===== src/rtl/cos_job_issuer_pkg.sv =====
// cos_job_issuer_pkg
//   Shared types and default sizing for the cos job issuer.
//   - issuer_state_t : job sequencing states IDLE -> LOAD -> START -> WAIT -> RESP
//   - *_DEF          : default operand width, start pulse width and watchdog limit
package cos_job_issuer_pkg;

   localparam int DATA_W_DEF      = 16;
   localparam int START_CYC_DEF   = 2;
   localparam int TIMEOUT_CYC_DEF = 64;

   typedef enum logic [2:0] {
      IDLE  = 3'd0,
      LOAD  = 3'd1,
      START = 3'd2,
      WAIT  = 3'd3,
      RESP  = 3'd4
   } issuer_state_t;

endpackage


===== src/rtl/cos_job_issuer_if.sv =====
// cos_job_issuer_if
//   Bundles the three handshakes around the issuer:
//   - upstream operand stream   : in_valid / in_ready / in_x
//   - controller/datapath pair  : dp_x / dp_ld / cu_start / cu_done / dp_result
//   - downstream result stream  : out_valid / out_ready / out_result / out_timeout
//   Modport master is the issuer's view; modport slave is the environment's view.
interface cos_job_issuer_if
   import cos_job_issuer_pkg::*;
#(
   parameter int DATA_W = DATA_W_DEF
);

   logic              in_valid;
   logic              in_ready;
   logic [DATA_W-1:0] in_x;
   logic [DATA_W-1:0] dp_x;
   logic              dp_ld;
   logic              cu_start;
   logic              cu_done;
   logic [DATA_W-1:0] dp_result;
   logic              out_valid;
   logic              out_ready;
   logic [DATA_W-1:0] out_result;
   logic              out_timeout;

   modport master (
      input  in_valid, in_x, cu_done, dp_result, out_ready,
      output in_ready, dp_x, dp_ld, cu_start, out_valid, out_result, out_timeout
   );

   modport slave (
      output in_valid, in_x, cu_done, dp_result, out_ready,
      input  in_ready, dp_x, dp_ld, cu_start, out_valid, out_result, out_timeout
   );

endinterface


===== src/rtl/cos_job_issuer.sv =====
// cos_job_issuer
//   Host-side initiator for the cos accelerator start/done handshake. Takes one
//   operand per job, loads it into the datapath, pulses the controller start,
//   waits for a fresh done edge (with a watchdog) and returns the captured
//   result downstream.
// Ports
//   clk   : rising-edge clock
//   rst   : asynchronous active-low reset
//   bus   : cos_job_issuer_if.master (operand stream, controller/datapath, result stream)
//   busy  : high in every state except IDLE
// All outputs are registers decoded from the next state, so they line up with
// the current state without any combinational path from inputs.
module cos_job_issuer
   import cos_job_issuer_pkg::*;
#(
   parameter int DATA_W      = DATA_W_DEF,
   parameter int START_CYC   = START_CYC_DEF,
   parameter int TIMEOUT_CYC = TIMEOUT_CYC_DEF
) (
   input  logic             clk,
   input  logic             rst,
   cos_job_issuer_if.master bus,
   output logic             busy
);

   // One counter serves both the start pulse width and the watchdog; the
   // extra bit keeps it from ever wrapping at TIMEOUT_CYC-1.
   localparam int               CNT_W      = $clog2(TIMEOUT_CYC) + 1;
   localparam logic [CNT_W-1:0] START_LAST = CNT_W'(START_CYC - 1);
   localparam logic [CNT_W-1:0] WAIT_LAST  = CNT_W'(TIMEOUT_CYC - 1);

   issuer_state_t     state_r, state_s;
   logic [CNT_W-1:0]  cnt_r, cnt_s;
   logic              done_q_r;
   logic              done_seen_r, done_seen_s;
   logic              rise_s;
   logic [DATA_W-1:0] dp_x_r, dp_x_s;
   logic [DATA_W-1:0] result_r, result_s;
   logic              timeout_r, timeout_s;
   logic              in_ready_r;
   logic              dp_ld_r;
   logic              cu_start_r;
   logic              out_valid_r;
   logic              busy_r;

   // Only a low-to-high edge of done counts, so a level left high by the
   // previous job can never complete the next one.
   assign rise_s = bus.cu_done & ~done_q_r;

   // Next-state, counter and capture logic.
   always_comb begin
      state_s     = state_r;
      cnt_s       = cnt_r;
      done_seen_s = done_seen_r;
      dp_x_s      = dp_x_r;
      result_s    = result_r;
      timeout_s   = timeout_r;
      case (state_r)
         IDLE: begin
            if (bus.in_valid && in_ready_r) begin
               dp_x_s  = bus.in_x;
               state_s = LOAD;
            end else begin
               state_s = IDLE;
            end
         end
         LOAD: begin
            done_seen_s = 1'b0;
            cnt_s       = {CNT_W{1'b0}};
            state_s     = START;
         end
         START: begin
            if (rise_s) begin
               done_seen_s = 1'b1;
            end else begin
               done_seen_s = done_seen_r;
            end
            if (cnt_r == START_LAST) begin
               cnt_s   = {CNT_W{1'b0}};
               state_s = WAIT;
            end else begin
               cnt_s = cnt_r + CNT_W'(1);
            end
         end
         WAIT: begin
            // A done edge takes priority over an expiring watchdog.
            if (done_seen_r || rise_s) begin
               result_s  = bus.dp_result;
               timeout_s = 1'b0;
               state_s   = RESP;
            end else if (cnt_r == WAIT_LAST) begin
               result_s  = {DATA_W{1'b0}};
               timeout_s = 1'b1;
               state_s   = RESP;
            end else begin
               cnt_s = cnt_r + CNT_W'(1);
            end
         end
         RESP: begin
            if (bus.out_ready) begin
               state_s = IDLE;
            end else begin
               state_s = RESP;
            end
         end
         default: begin
            state_s = IDLE;
         end
      endcase
   end

   // State, datapath captures and registered output decode.
   always_ff @(posedge clk or negedge rst) begin
      if (!rst) begin
         state_r     <= IDLE;
         cnt_r       <= {CNT_W{1'b0}};
         done_q_r    <= 1'b1;
         done_seen_r <= 1'b0;
         dp_x_r      <= {DATA_W{1'b0}};
         result_r    <= {DATA_W{1'b0}};
         timeout_r   <= 1'b0;
         in_ready_r  <= 1'b1;
         dp_ld_r     <= 1'b0;
         cu_start_r  <= 1'b0;
         out_valid_r <= 1'b0;
         busy_r      <= 1'b0;
      end else begin
         state_r     <= state_s;
         cnt_r       <= cnt_s;
         done_q_r    <= bus.cu_done;
         done_seen_r <= done_seen_s;
         dp_x_r      <= dp_x_s;
         result_r    <= result_s;
         timeout_r   <= timeout_s;
         in_ready_r  <= (state_s == IDLE);
         dp_ld_r     <= (state_s == LOAD);
         cu_start_r  <= (state_s == START);
         out_valid_r <= (state_s == RESP);
         busy_r      <= (state_s != IDLE);
      end
   end

   assign bus.in_ready    = in_ready_r;
   assign bus.dp_x        = dp_x_r;
   assign bus.dp_ld       = dp_ld_r;
   assign bus.cu_start    = cu_start_r;
   assign bus.out_valid   = out_valid_r;
   assign bus.out_result  = result_r;
   assign bus.out_timeout = timeout_r;
   assign busy            = busy_r;

endmodule


===== src/flat_wrapper.sv =====
// flat-port wrapper written by rule: the top's interface ports become plain ports
module cos_job_issuer_flat import cos_job_issuer_pkg::*;
#(
   parameter int DATA_W      = DATA_W_DEF,
   parameter int START_CYC   = START_CYC_DEF,
   parameter int TIMEOUT_CYC = TIMEOUT_CYC_DEF
)
  (clk, rst, busy, bus_in_valid, bus_in_x, bus_cu_done, bus_dp_result, bus_out_ready, bus_in_ready, bus_dp_x, bus_dp_ld, bus_cu_start, bus_out_valid, bus_out_result, bus_out_timeout);
  cos_job_issuer_if #(.DATA_W(DATA_W)) bus_i ();
  input  logic clk;
  input  logic rst;
  output logic busy;
  input wire logic [$bits(bus_i.in_valid)-1:0] bus_in_valid;
  input wire logic [$bits(bus_i.in_x)-1:0] bus_in_x;
  input wire logic [$bits(bus_i.cu_done)-1:0] bus_cu_done;
  input wire logic [$bits(bus_i.dp_result)-1:0] bus_dp_result;
  input wire logic [$bits(bus_i.out_ready)-1:0] bus_out_ready;
  output wire logic [$bits(bus_i.in_ready)-1:0] bus_in_ready;
  output wire logic [$bits(bus_i.dp_x)-1:0] bus_dp_x;
  output wire logic [$bits(bus_i.dp_ld)-1:0] bus_dp_ld;
  output wire logic [$bits(bus_i.cu_start)-1:0] bus_cu_start;
  output wire logic [$bits(bus_i.out_valid)-1:0] bus_out_valid;
  output wire logic [$bits(bus_i.out_result)-1:0] bus_out_result;
  output wire logic [$bits(bus_i.out_timeout)-1:0] bus_out_timeout;
  assign bus_i.in_valid = bus_in_valid;
  assign bus_i.in_x = bus_in_x;
  assign bus_i.cu_done = bus_cu_done;
  assign bus_i.dp_result = bus_dp_result;
  assign bus_i.out_ready = bus_out_ready;
  assign bus_in_ready = bus_i.in_ready;
  assign bus_dp_x = bus_i.dp_x;
  assign bus_dp_ld = bus_i.dp_ld;
  assign bus_cu_start = bus_i.cu_start;
  assign bus_out_valid = bus_i.out_valid;
  assign bus_out_result = bus_i.out_result;
  assign bus_out_timeout = bus_i.out_timeout;
  cos_job_issuer #(.DATA_W(DATA_W), .START_CYC(START_CYC), .TIMEOUT_CYC(TIMEOUT_CYC)) u_core (.clk(clk), .rst(rst), .bus(bus_i), .busy(busy));
endmodule

===== config.mk =====
export PLATFORM = ihp-sg13g2
export DESIGN_NAME = cos_job_issuer_flat
export DESIGN_NICKNAME = d
export VERILOG_FILES = /design/src/rtl/cos_job_issuer_pkg.sv /design/src/rtl/cos_job_issuer_if.sv /design/src/rtl/cos_job_issuer.sv /design/src/flat_wrapper.sv
export SDC_FILE = /design/constraint.sdc
export NUM_CORES = 1
export LEC_CHECK = 0
export ABC_AREA = 0
export BUFFER_PORTS_ARGS = -buffer_cell sg13g2_buf_2
export CAP_MARGIN = 25
export CORE_MARGIN = 20
export CORE_UTILIZATION = 30
export DETAILED_ROUTE_END_ITERATION = 12
export SETUP_SLACK_MARGIN = 0.2
export SYNTH_ARGS = -nofsm -noshare
export SYNTH_HDL_FRONTEND = slang
export SYNTH_SLANG_ARGS = --single-unit
export TNS_END_PERCENT = 30

===== constraint.sdc =====
create_clock -name clk -period 1.05 [get_ports clk]
set_input_delay 0.1575 -clock clk [delete_from_list [all_inputs] [get_ports clk]]
set_output_delay 0.1575 -clock clk [all_outputs]
set_load 0.02 [all_outputs]

Word level (Yosys, flattened, before mapping). Cells that the tools add are included. Widths: inputs -> output; s select.

Word-level logic and storage cells: 55. Output and inout bits: 38. Bits of input ports: 37. Flip-flop bits (word level): 50.

Bitwise operators: 2. $add $sub $neg: 1. Equality and inequality tests: 12. Reductions and logical operators: 12. Mux-type cells: 16.

Operators with widths (number): $mux 16 (2); $mux 7 (3); $pmux 7 s3 (1); $pmux 3 s5 (1); $mux 3 (4); $eq 3x2->1 const B (3); $add 7x1->7 const B (1); $eq 7x1->1 const B (1); $eq 7x6->1 const B (1); $eq 3x1->1 const B (2); $eq 3x3->1 const B (2); $logic_not 3->1 (2); $reduce_and 2->1 (3); $reduce_bool 3->1 (2); $mux 1 (4); $ne 2x2->1 const B (2); $reduce_bool 2->1 (2); $reduce_and 3->1 (1); $ne 2x1->1 const B (1); $pmux 1 s2 (1); $and 1x1->1 (1); $logic_and 1x1->1 (1); $logic_or 1x1->1 (1); $not 1->1 (1).

Logic depth before layout (Yosys ltp). Gate-level depths: netlist (run 1).

Depth after elaboration: 6. Gate-level depth with buffers: 7. Gate-level depth less buffers: 5.

Least setup slack after synthesis (run 1). Ideal clock, no wire load.

Kind: register to register. Start point: reg u_core.bus.out_valid (netlist name). End point: reg u_core.dp_x_r[0], in the netlist u_core.bus.dp_x[0]. Setup slack: 61 ps. Data required time: 928 ps. Stages on the path, launching flop included: 6. Path buffers: 2. Arrival: 867 ps. Clock period less this slack: 989 ps. Library setup time: 122 ps. Cell sequence: dfrbpq_1 > buf_2 > nor2_1 > and3_1 > buf_2 > mux2_1.

RTL lines: end signal: assignment (line cos_job_issuer.sv:119) `dp_x_r <= {DATA_W{1'b0}};`; end signal: assignment (line cos_job_issuer.sv:132) `dp_x_r <= dp_x_s;`; end: declaration (line cos_job_issuer.sv:37) `logic [DATA_W-1:0] dp_x_r, dp_x_s;`.

Worst setup path after layout (run 1).
Start point: reg u_core.cnt_r[2]. End point: reg u_core.result_r[5], in the netlist u_core.bus.out_result[5].

Word-level cells in the longest chain between the ends: 3.

RTL lines: start: declaration (line cos_job_issuer.sv:33) `logic [CNT_W-1:0] cnt_r, cnt_s;`; start signal: assignment (line cos_job_issuer.sv:116) `cnt_r <= {CNT_W{1'b0}};`; start signal: assignment (line cos_job_issuer.sv:129) `cnt_r <= cnt_s;`; $eq 7x6->1 (line cos_job_issuer.sv:91) `end else if (cnt_r == WAIT_LAST) begin`; $reduce_bool 2->1 (no source line); $reduce_and 2->1 (no source line); end signal: assignment (line cos_job_issuer.sv:120) `result_r <= {DATA_W{1'b0}};`; end signal: assignment (line cos_job_issuer.sv:133) `result_r <= result_s;`; end: declaration (line cos_job_issuer.sv:38) `logic [DATA_W-1:0] result_r, result_s;`.

Every way passes these cells. A chain may end at the register's enable or synchronous reset.

==> metrics.txt, run 1 <==
nets@finish=~350; flops & latches, synth=a little under 50; grt total ovfl=0; final period utilization=between 90 and 100%; GPL Wtd Cong=0.531; Synth top area share=62.3%; initial DRC count=70; core footprint=about 12000 um2; max-fanout violation count=0; CTS tree=built; startpoint types=register; pre-CTS WS=-0.0221 ns; Overall Power=just over 7000 uW; Die ar.=roughly 24000 um2; largest net degree at the start of global routing=9; clock root buffer=buf_4; HP Class=in -> reg; Die Width=approximately 150 um; DP Wirelength=6.49 mm; YS warnings=1; Slew headroom=roughly nine tenths; crit path max fanout=4; Starting Density=31.2%; prevailing post-synth register cell=dfrbpq_1; syn nets=approximately 230; outcome=completed; Final Max Slew Viols=0; IO Pins=75; Worst Setup Path Type=reg -> reg; critical path arrival=about 1.2 ns; later-pin clock latency in the skew report=around 0.24 ns; Req. time, crit path=1.18 ns; clk slew on worst S/H paths=0.06 ns; Mean Syn Cell Area=20.4 um2; DRT antenna net count=0; Max Buffers Root-to-Sink=2; cell area power density=between 1000 and 1500 nW/um2; WL per Instance=26.6 um; share of cells above drive strength 1=approximately 38%; Tapcells=0; Reg2Reg Setup Slack=0.03 ns; fmax=a little under 1000 MHz; H-tree depth=3; Multi-input gate area=1260 um2; post-route worst setup slack=roughly 0.034 ns; Vias=roughly 1800; Final Util=approximately two fifths; number of global-route vias before repair=about 1900; area growth from synthesis to layout=32.0%; router iterations before antenna repair=4; FP Rows=29; GRT Total Usage=~5.0%; clock skew=around 0.01 ns; design area=5090 um2; actual slew at the worst max-slew pin=roughly 0.21 ns; initial antenna violation count=0; max_cap viols=0; VDD IR max=about 0.011 V; # fillers=about 770; first-pass GRT wire length=around 13 mm; TritonCTS Buffers=9; ANT cells=0; post-synth top area cell=dfrbpq_1; crit end category=register; detailed-route DRC error count=0; Hold Vio Cnt, Final=0; Routed WL=between 8 and 9 mm; Post-Synthesis Cell Area=3860 um2; Final setup viols=0; Synth area leaders=dfrbpq_1, mux2_1, a22oi_1; Commonest cells post-synth=dfrbpq_1, inv_1, a22oi_1; unrepaired setup endpoints after global routing=yes; sequential area share after synthesis=between 60% and 70%; minimum clock period=1.02 ns; leakage=slightly below 0.5 uW; Vias/cell=between 5 and 6; library cells used by synthesis=29; count leader, synth=dfrbpq_1; Seq. cell area=2420 um2; placed cell area=approximately 4700 um2; die outline height=about 150 um; PortBufs=74; Syn Inst Count=189; CTS Sinks=49
-- cell type report --
cell class	count	share of cell area [%]
inverter	23	2.46
timing repair buffer	121	21.9
clock buffer	9	2.57
clock inverter	7	0.749
sequential	49	47.5
multi-input combinational	108	24.8
-- state kept, by name, summed over array words and instances (netlist names) --
register,flops
u_core.bus.dp_x,16
u_core.bus.out_result,16
u_core.cnt_r,7
u_core.state_r,2
u_core.bus.cu_start,1
u_core.bus.dp_ld,1
u_core.bus.in_ready,1
u_core.bus.out_timeout,1
u_core.bus.out_valid,1
u_core.busy,1
u_core.done_q_r,1
u_core.done_seen_r,1
-- cell usage in the layout, fill, tap and decap left out, types with 3 or more instances in the layout --
cell	n
inv_1	30
nand2b_1	4
buf_2	79
nand2_1	9
a21oi_1	6
nand4_1	3
buf_8	4
o21ai_1	6
nand3b_1	5
dfrbpq_1	40
a21o_1	3
nor3_2	5
nand3_1	10
buf_1	34
or3_1	3
buf_4	13
mux2_1	16
a22oi_1	18
dfrbpq_2	9
-- kinds of logic (layout without fill, tap and decap cells) --
logic type | count (synthesis) | in the layout | share of synthesized area, %
simple gates | 56 | 56 | 14.2
flops | 49 | 49 | 62.3
mux | 16 | 16 | 7.53
buf+inv | 32 | 160 | 6.12
compound gates | 36 | 36 | 9.87
-- through the flow --
step                      TNS (ns)  instances  hold WS [ns]
after floorplan                  0        189         0.208
after global placement           0        289         0.289
after detailed placement   -0.0803        289         0.287
after CTS                        0        314        0.0284
after global routing       -0.0511        317        0.0134
final                            0        317        0.0418
-- worst paths after layout --
path | start | to | cells past startpoint
max | u_core.cnt_r[2]$_DFFE_PN0P_ | u_core.bus.out_result[5]$_DFFE_PN0P_ | 7
min | bus_cu_done | u_core.done_q_r$_DFF_PN1_ | 2
max reg2reg | u_core.cnt_r[2]$_DFFE_PN0P_ | u_core.bus.out_result[5]$_DFFE_PN0P_ | 7
min reg2reg | u_core.bus.out_timeout$_DFFE_PN0P_ | u_core.bus.out_timeout$_DFFE_PN0P_ | 2
max in group asynchronous | rst | u_core.bus.dp_x[15]$_DFFE_PN0P_ | 3
min in group asynchronous | rst | u_core.bus.out_result[5]$_DFFE_PN0P_ | 1
-- metal layers --
| metal | wire [um] | up-vias | share of wire [%] | track usage (%) |
|---|---|---|---|---|
| Metal4 | 171 | 0 | 2.0 | 0 |
| Metal3 | 3790 | 32 | 45 | 8.16 |
| Metal2 | 4470 | 804 | 53 | 12.1 |
| Metal5 | 0 | - | 0 | 0 |
| Metal1 | - | 946 | - | - |
-- worst max-delay path, stage by stage (launching register included) --
cell and delay (ns):
dfrbpq_2 0.20, nand3_1 0.12, nor3_2 0.14, o21ai_1 0.15
buf_2 0.12, buf_1 0.07, a22oi_1 0.08, inv_1 0.04
-- repair_timing --
item | CTS | global route
hold buffers | 0 | 0
pin swaps | 10 | 27
setup buffers | 9 | 3
endpoints found under the setup margin | 47 | 48
gates resized for setup | 10 | 15
-- where the power goes --
part,internal (uW),switching [uW]
clock network,336,423
registers,3690,277
logic,1130,1300
(Power assumes the default switching activity.)
==> inputs of run 2 (changes only) <==
--- a/config.mk
+++ b/config.mk
@@ -16,3 +16,3 @@
 export SYNTH_HDL_FRONTEND = slang
 export SYNTH_SLANG_ARGS = --single-unit
-export TNS_END_PERCENT = 30
+export TNS_END_PERCENT = 5
==> constraint.sdc (replaced) <==
create_clock -name clk -period 1.05 [get_ports clk]
set_input_delay 0.1575 -clock clk [delete_from_list [all_inputs] [get_ports clk]]
set_output_delay 0.1575 -clock clk [all_outputs]
set_load 0.005 [all_outputs]
==> metrics.txt, run 2 (synthesis results as in run 1) <==
minimum clock period=1.02 ns; slowest stage cell, crit path=dfrbpq_2; WL per Instance=26.5 um; max-fanout violation count=0; grt total ovfl=0; share of cells above drive strength 1=between 30% and 40%; HP Class=in -> reg; number of hold buffers added after cts=0; number of global-route vias before repair=1903; Final Max Slew Viols=0; actual slew at the worst max-slew pin=approximately 0.21 ns; Final setup viols=0; WP buf/inv=3; TritonCTS Buffers=9; Worst Setup Path Type=reg -> reg; PortBufs=74; setup TNS=0 ns; CP Cell Sequence=nand3_1 > nor3_2 > o21ai_1 > buf_4 > buf_8 > a22oi_1 > inv_1; critical path arrival=1.15 ns; max_cap viols=0; Hold Vio Cnt, Final=0; Final Util=41.2%; crit end category=register; first-pass GRT wire length=about 13 mm; detailed-route DRC error count=0; CTS Sinks=49; leakage=slightly below 0.5 uW; GPL Wtd Cong=~0.52; crit path max fanout=7; DP Wirelength=6.64 mm; Req. time, crit path=~1.2 ns; Die ar.=about 24000 um2; Vias=1818; Max Buffers Root-to-Sink=2; # fillers=763; most common cell after layout, fill and taps aside=buf_2; commonest non-fill, non-tap cells in the layout=buf_2, dfrbpq_1, buf_1, inv_1, a22oi_1; largest net degree at the start of global routing=9; Tapcells=0; outcome=completed; core footprint=between 10000 and 15000 um2; clock skew=roughly 0.0080 ns; slowest cell delay on critical path=0.20 ns; cell area power density=approximately 1300 nW/um2; H-tree depth=3; die outline height=roughly 150 um; design area=5090 um2; initial DRC count=57; clock root buffer=buf_4; final period utilization=~98%; nets@finish=around 350; Routed WL=around 8.5 mm; startpoint types=register; placed cell area=between 4000 and 5000 um2; Worst Hold Slack=approximately 0.042 ns; initial antenna violation count=0; CP top delay family=simple AND/OR/NAND/NOR gates; VDD IR max=around 0.0094 V; GRT Total Usage=between 5 and 6%; Slew headroom=between 90% and 100%; clk slew on worst S/H paths=around 0.05 ns; fmax=a little under 1000 MHz; CTS tree=built; unrepaired setup endpoints after global routing=yes; Vias/cell=between 5 and 6; area growth from synthesis to layout=32.1%; IO Pins=75; FP Rows=29; ANT cells=0; DRT antenna net count=0; router iterations before antenna repair=4; Starting Density=a little under a third; Die Width=roughly 150 um; later-pin clock latency in the skew report=around 0.24 ns
## run 2: through the flow
| stage | setup WS (ns) | std cells | total power, uW |
|---|---|---|---|
| after floorplan | 0.0929 | 189 | 4950 |
| after global placement | -0.000683 | 294 | 5890 |
| after detailed placement | -0.00678 | 294 | 5940 |
| after CTS | 0.0487 | 321 | 6790 |
| after global routing | -0.0421 | 322 | 7190 |
| final | 0.0262 | 322 | 6800 |
## run 2: final timing paths
check                      cells after the start                               endpoint                                from  slack, ns
setup / recovery                               7   u_core.bus.out_result[0]$_DFFE_PN0P_         u_core.cnt_r[5]$_DFFE_PN0P_       0.03
hold / removal                                 2              u_core.done_q_r$_DFF_PN1_                         bus_cu_done       0.04
setup reg to reg                               7   u_core.bus.out_result[0]$_DFFE_PN0P_         u_core.cnt_r[5]$_DFFE_PN0P_       0.03
hold reg to reg                                2     u_core.bus.out_timeout$_DFFE_PN0P_  u_core.bus.out_timeout$_DFFE_PN0P_       0.30
max in group asynchronous                      3  u_core.bus.out_result[11]$_DFFE_PN0P_                                 rst       0.57
min in group asynchronous                      1         u_core.bus.dp_x[4]$_DFFE_PN0P_                                 rst       0.16
## run 2: area by class of cell
type | count | area, um2 | area share, %
sequential | 49 | 2410 | 47.4
timing repair buffer | 126 | 1140 | 22.4
clock inverter | 7 | 38.1 | 0.748
inverter | 23 | 125 | 2.46
multi-input combinational | 108 | 1240 | 24.4
clock buffer | 9 | 131 | 2.57
## run 2: metal layers
metal / up-vias / GRT usage [%] / wire [um]
Metal1: 961 / - / -
Metal2: 829 / 12.7 / 4450
Metal3: 28 / 7.99 / 3880
Metal4: 0 / 0 / 193
Metal5: - / 0 / 0
## run 2: report_power, final
group / total [uW] / switching (uW) / internal, uW
clock network: 748 / 411 / 336
logic: 2070 / 930 / 1140
registers: 3980 / 286 / 3690
## run 2: what timing repair did
| item | CTS | global route |
|---|---|---|
| setup buffers | 11 | 1 |
| pin swaps | 16 | 20 |
| endpoints found under the setup margin | 48 | 49 |
| gates resized for setup | 9 | 8 |
==> inputs of run 3 (changes only) <==
Settings changed: CORE_ASPECT_RATIO set to 0.75.
==> metrics.txt, run 3 (synthesis results as in run 1) <==
Metal3 WL=around 4 mm; Final setup viols=0; Post-Layout Cell Count=about 310; clk slew on worst S/H paths=0.05 ns; Final Max Slew Viols=0; Tapcells=0; Worst Setup Path Type=reg -> reg; first-pass GRT wire length=around 12 mm; Vias=1722; Req. time, crit path=around 1.2 ns; PortBufs=74; GRT Total Usage=under 10%; cell area power density=1330 nW/um2; H-tree depth=3; Metal2 Wirelength=between 3 and 4 mm; final period utilization=slightly below 100%; max-fanout violation count=0; number of global-route vias before repair=1862; hold_sp=bus_cu_done; most common cell after layout, fill and taps aside=buf_2; WL per Instance=25.3 um; later-pin clock latency in the skew report=about 0.23 ns; GPL Wtd Cong=between 0.5 and 0.6; minimum clock period=1.02 ns; Vias/cell=roughly 5.5; Die ar.=roughly 24000 um2; Starting Density=31.3%; Routed WL=between 7 and 8 mm; initial DRC count=67; Die Width=approximately 170 um; core footprint=between 10000 and 15000 um2; r2r startpoint=u_core.cnt_r[3]$_DFFE_PN0P_; crit path max fanout=6; commonest non-fill, non-tap cells in the layout=buf_2, dfrbpq_1, inv_1, buf_1, a22oi_1; placed insts=between 200 and 300; die outline height=approximately 140 um; initial antenna violation count=0; startpoint types=register; detailed-route DRC error count=0; Max Buffers Root-to-Sink=2; # fillers=approximately 760; FP Rows=25; Metal4 wire length=between 40 and 50 um; ANT cells=0; share of cells above drive strength 1=between 30% and 40%; clock root buffer=buf_4; CP Launch Point=u_core.cnt_r[3]$_DFFE_PN0P_; largest net degree at the start of global routing=9; max_cap viols=0; router iterations before antenna repair=4; VDD IR max=between 0.006 and 0.007 V; actual slew at the worst max-slew pin=about 0.25 ns; leakage=0.487 uW; HP Class=in -> reg; crit end category=register; unrepaired setup endpoints after global routing=yes; area growth from synthesis to layout=30.2%; fmax=985 MHz; DRT antenna net count=0; grt total ovfl=0; Hold Vio Cnt, Final=0; IO Pins=75; DP Wirelength=6.28 mm; CTS Sinks=49; outcome=completed; critical path arrival=roughly 1.1 ns; Overall Power=between 6000 and 7000 uW; Slew headroom=between 90% and 100%; nets@finish=344; TritonCTS Buffers=9; clock skew=around 0.0070 ns; CTS tree=built
-- run 3: changes by cell type in the layout (fill, tap and decap cells not counted), moves of 3 or more --
cell and change:
buf_8 +3, dfrbpq_2 -3, buf_2 -4, buf_1 -6, dfrbpq_1 +3, buf_4 -3
-- run 3: final cells by class --
class                      count  area [um2]  area share, %
clock buffer                   9         131           2.60
clock inverter                 7        38.1          0.759
inverter                      23         125           2.49
multi-input combinational    108        1230           24.4
sequential                    49        2410           48.0
timing repair buffer         116        1090           21.7
-- run 3: critical path: stages, from the launching register on --
cell      delay (ns)
dfrbpq_2        0.20
nand3_1         0.13
nor3_2          0.14
o21ai_1         0.10
buf_8           0.10
buf_8           0.07
a22oi_1         0.10
inv_1           0.05
-- run 3: report_power, final --
part	switching (uW)	internal, uW
Clock	413	336
Combinational	907	1090
Sequential	267	3680
Total	1590	5100
-- run 3: stage by stage --
step	setup TNS (ns)	setup slack, ns	util [%]	hold slack [ns]	cell area [um2]
5_1_grt	-0.276	-0.0363	40.7	0.0341	5020
2_1_floorplan	0	0.0929	-	0.208	3860
3_5_place_dp	0	0.0352	38.7	0.283	4770
6_report	0	0.0346	40.7	0.0438	5020
4_1_cts	0	0.0492	40.5	0.0324	5000
3_3_place_gp	0	0.0609	38.7	0.284	4770
-- run 3: repair_timing --
item,4_1_cts,5_1_grt
resized for setup,6,3
hold buffers,0,0
cloned,0,0
pin swaps,8,27
setup endpoints to repair,46,48
setup buffers,4,1
-- run 3: worst paths after layout --
kind                       slack, ns  cells after the start                               endpoint
setup reg to reg                0.03                      7   u_core.bus.out_result[3]$_DFFE_PN0P_
max in group asynchronous       0.58                      3         u_core.bus.dp_x[2]$_DFFE_PN0P_
setup / recovery                0.03                      7   u_core.bus.out_result[3]$_DFFE_PN0P_
hold / removal                  0.04                      2              u_core.done_q_r$_DFF_PN1_
hold reg to reg                 0.29                      2     u_core.bus.out_timeout$_DFFE_PN0P_
min in group asynchronous       0.16                      1  u_core.bus.out_result[15]$_DFFE_PN0P_
-- run 3: layer usage --
layer | share of wire [%] | up-vias | global-route usage, %
Metal5 | 0 | - | 0
Metal3 | 49 | 8 | 7.89
Metal4 | 0.56 | 0 | 0
Metal2 | 50 | 781 | 9.90
Metal1 | - | 933 | -
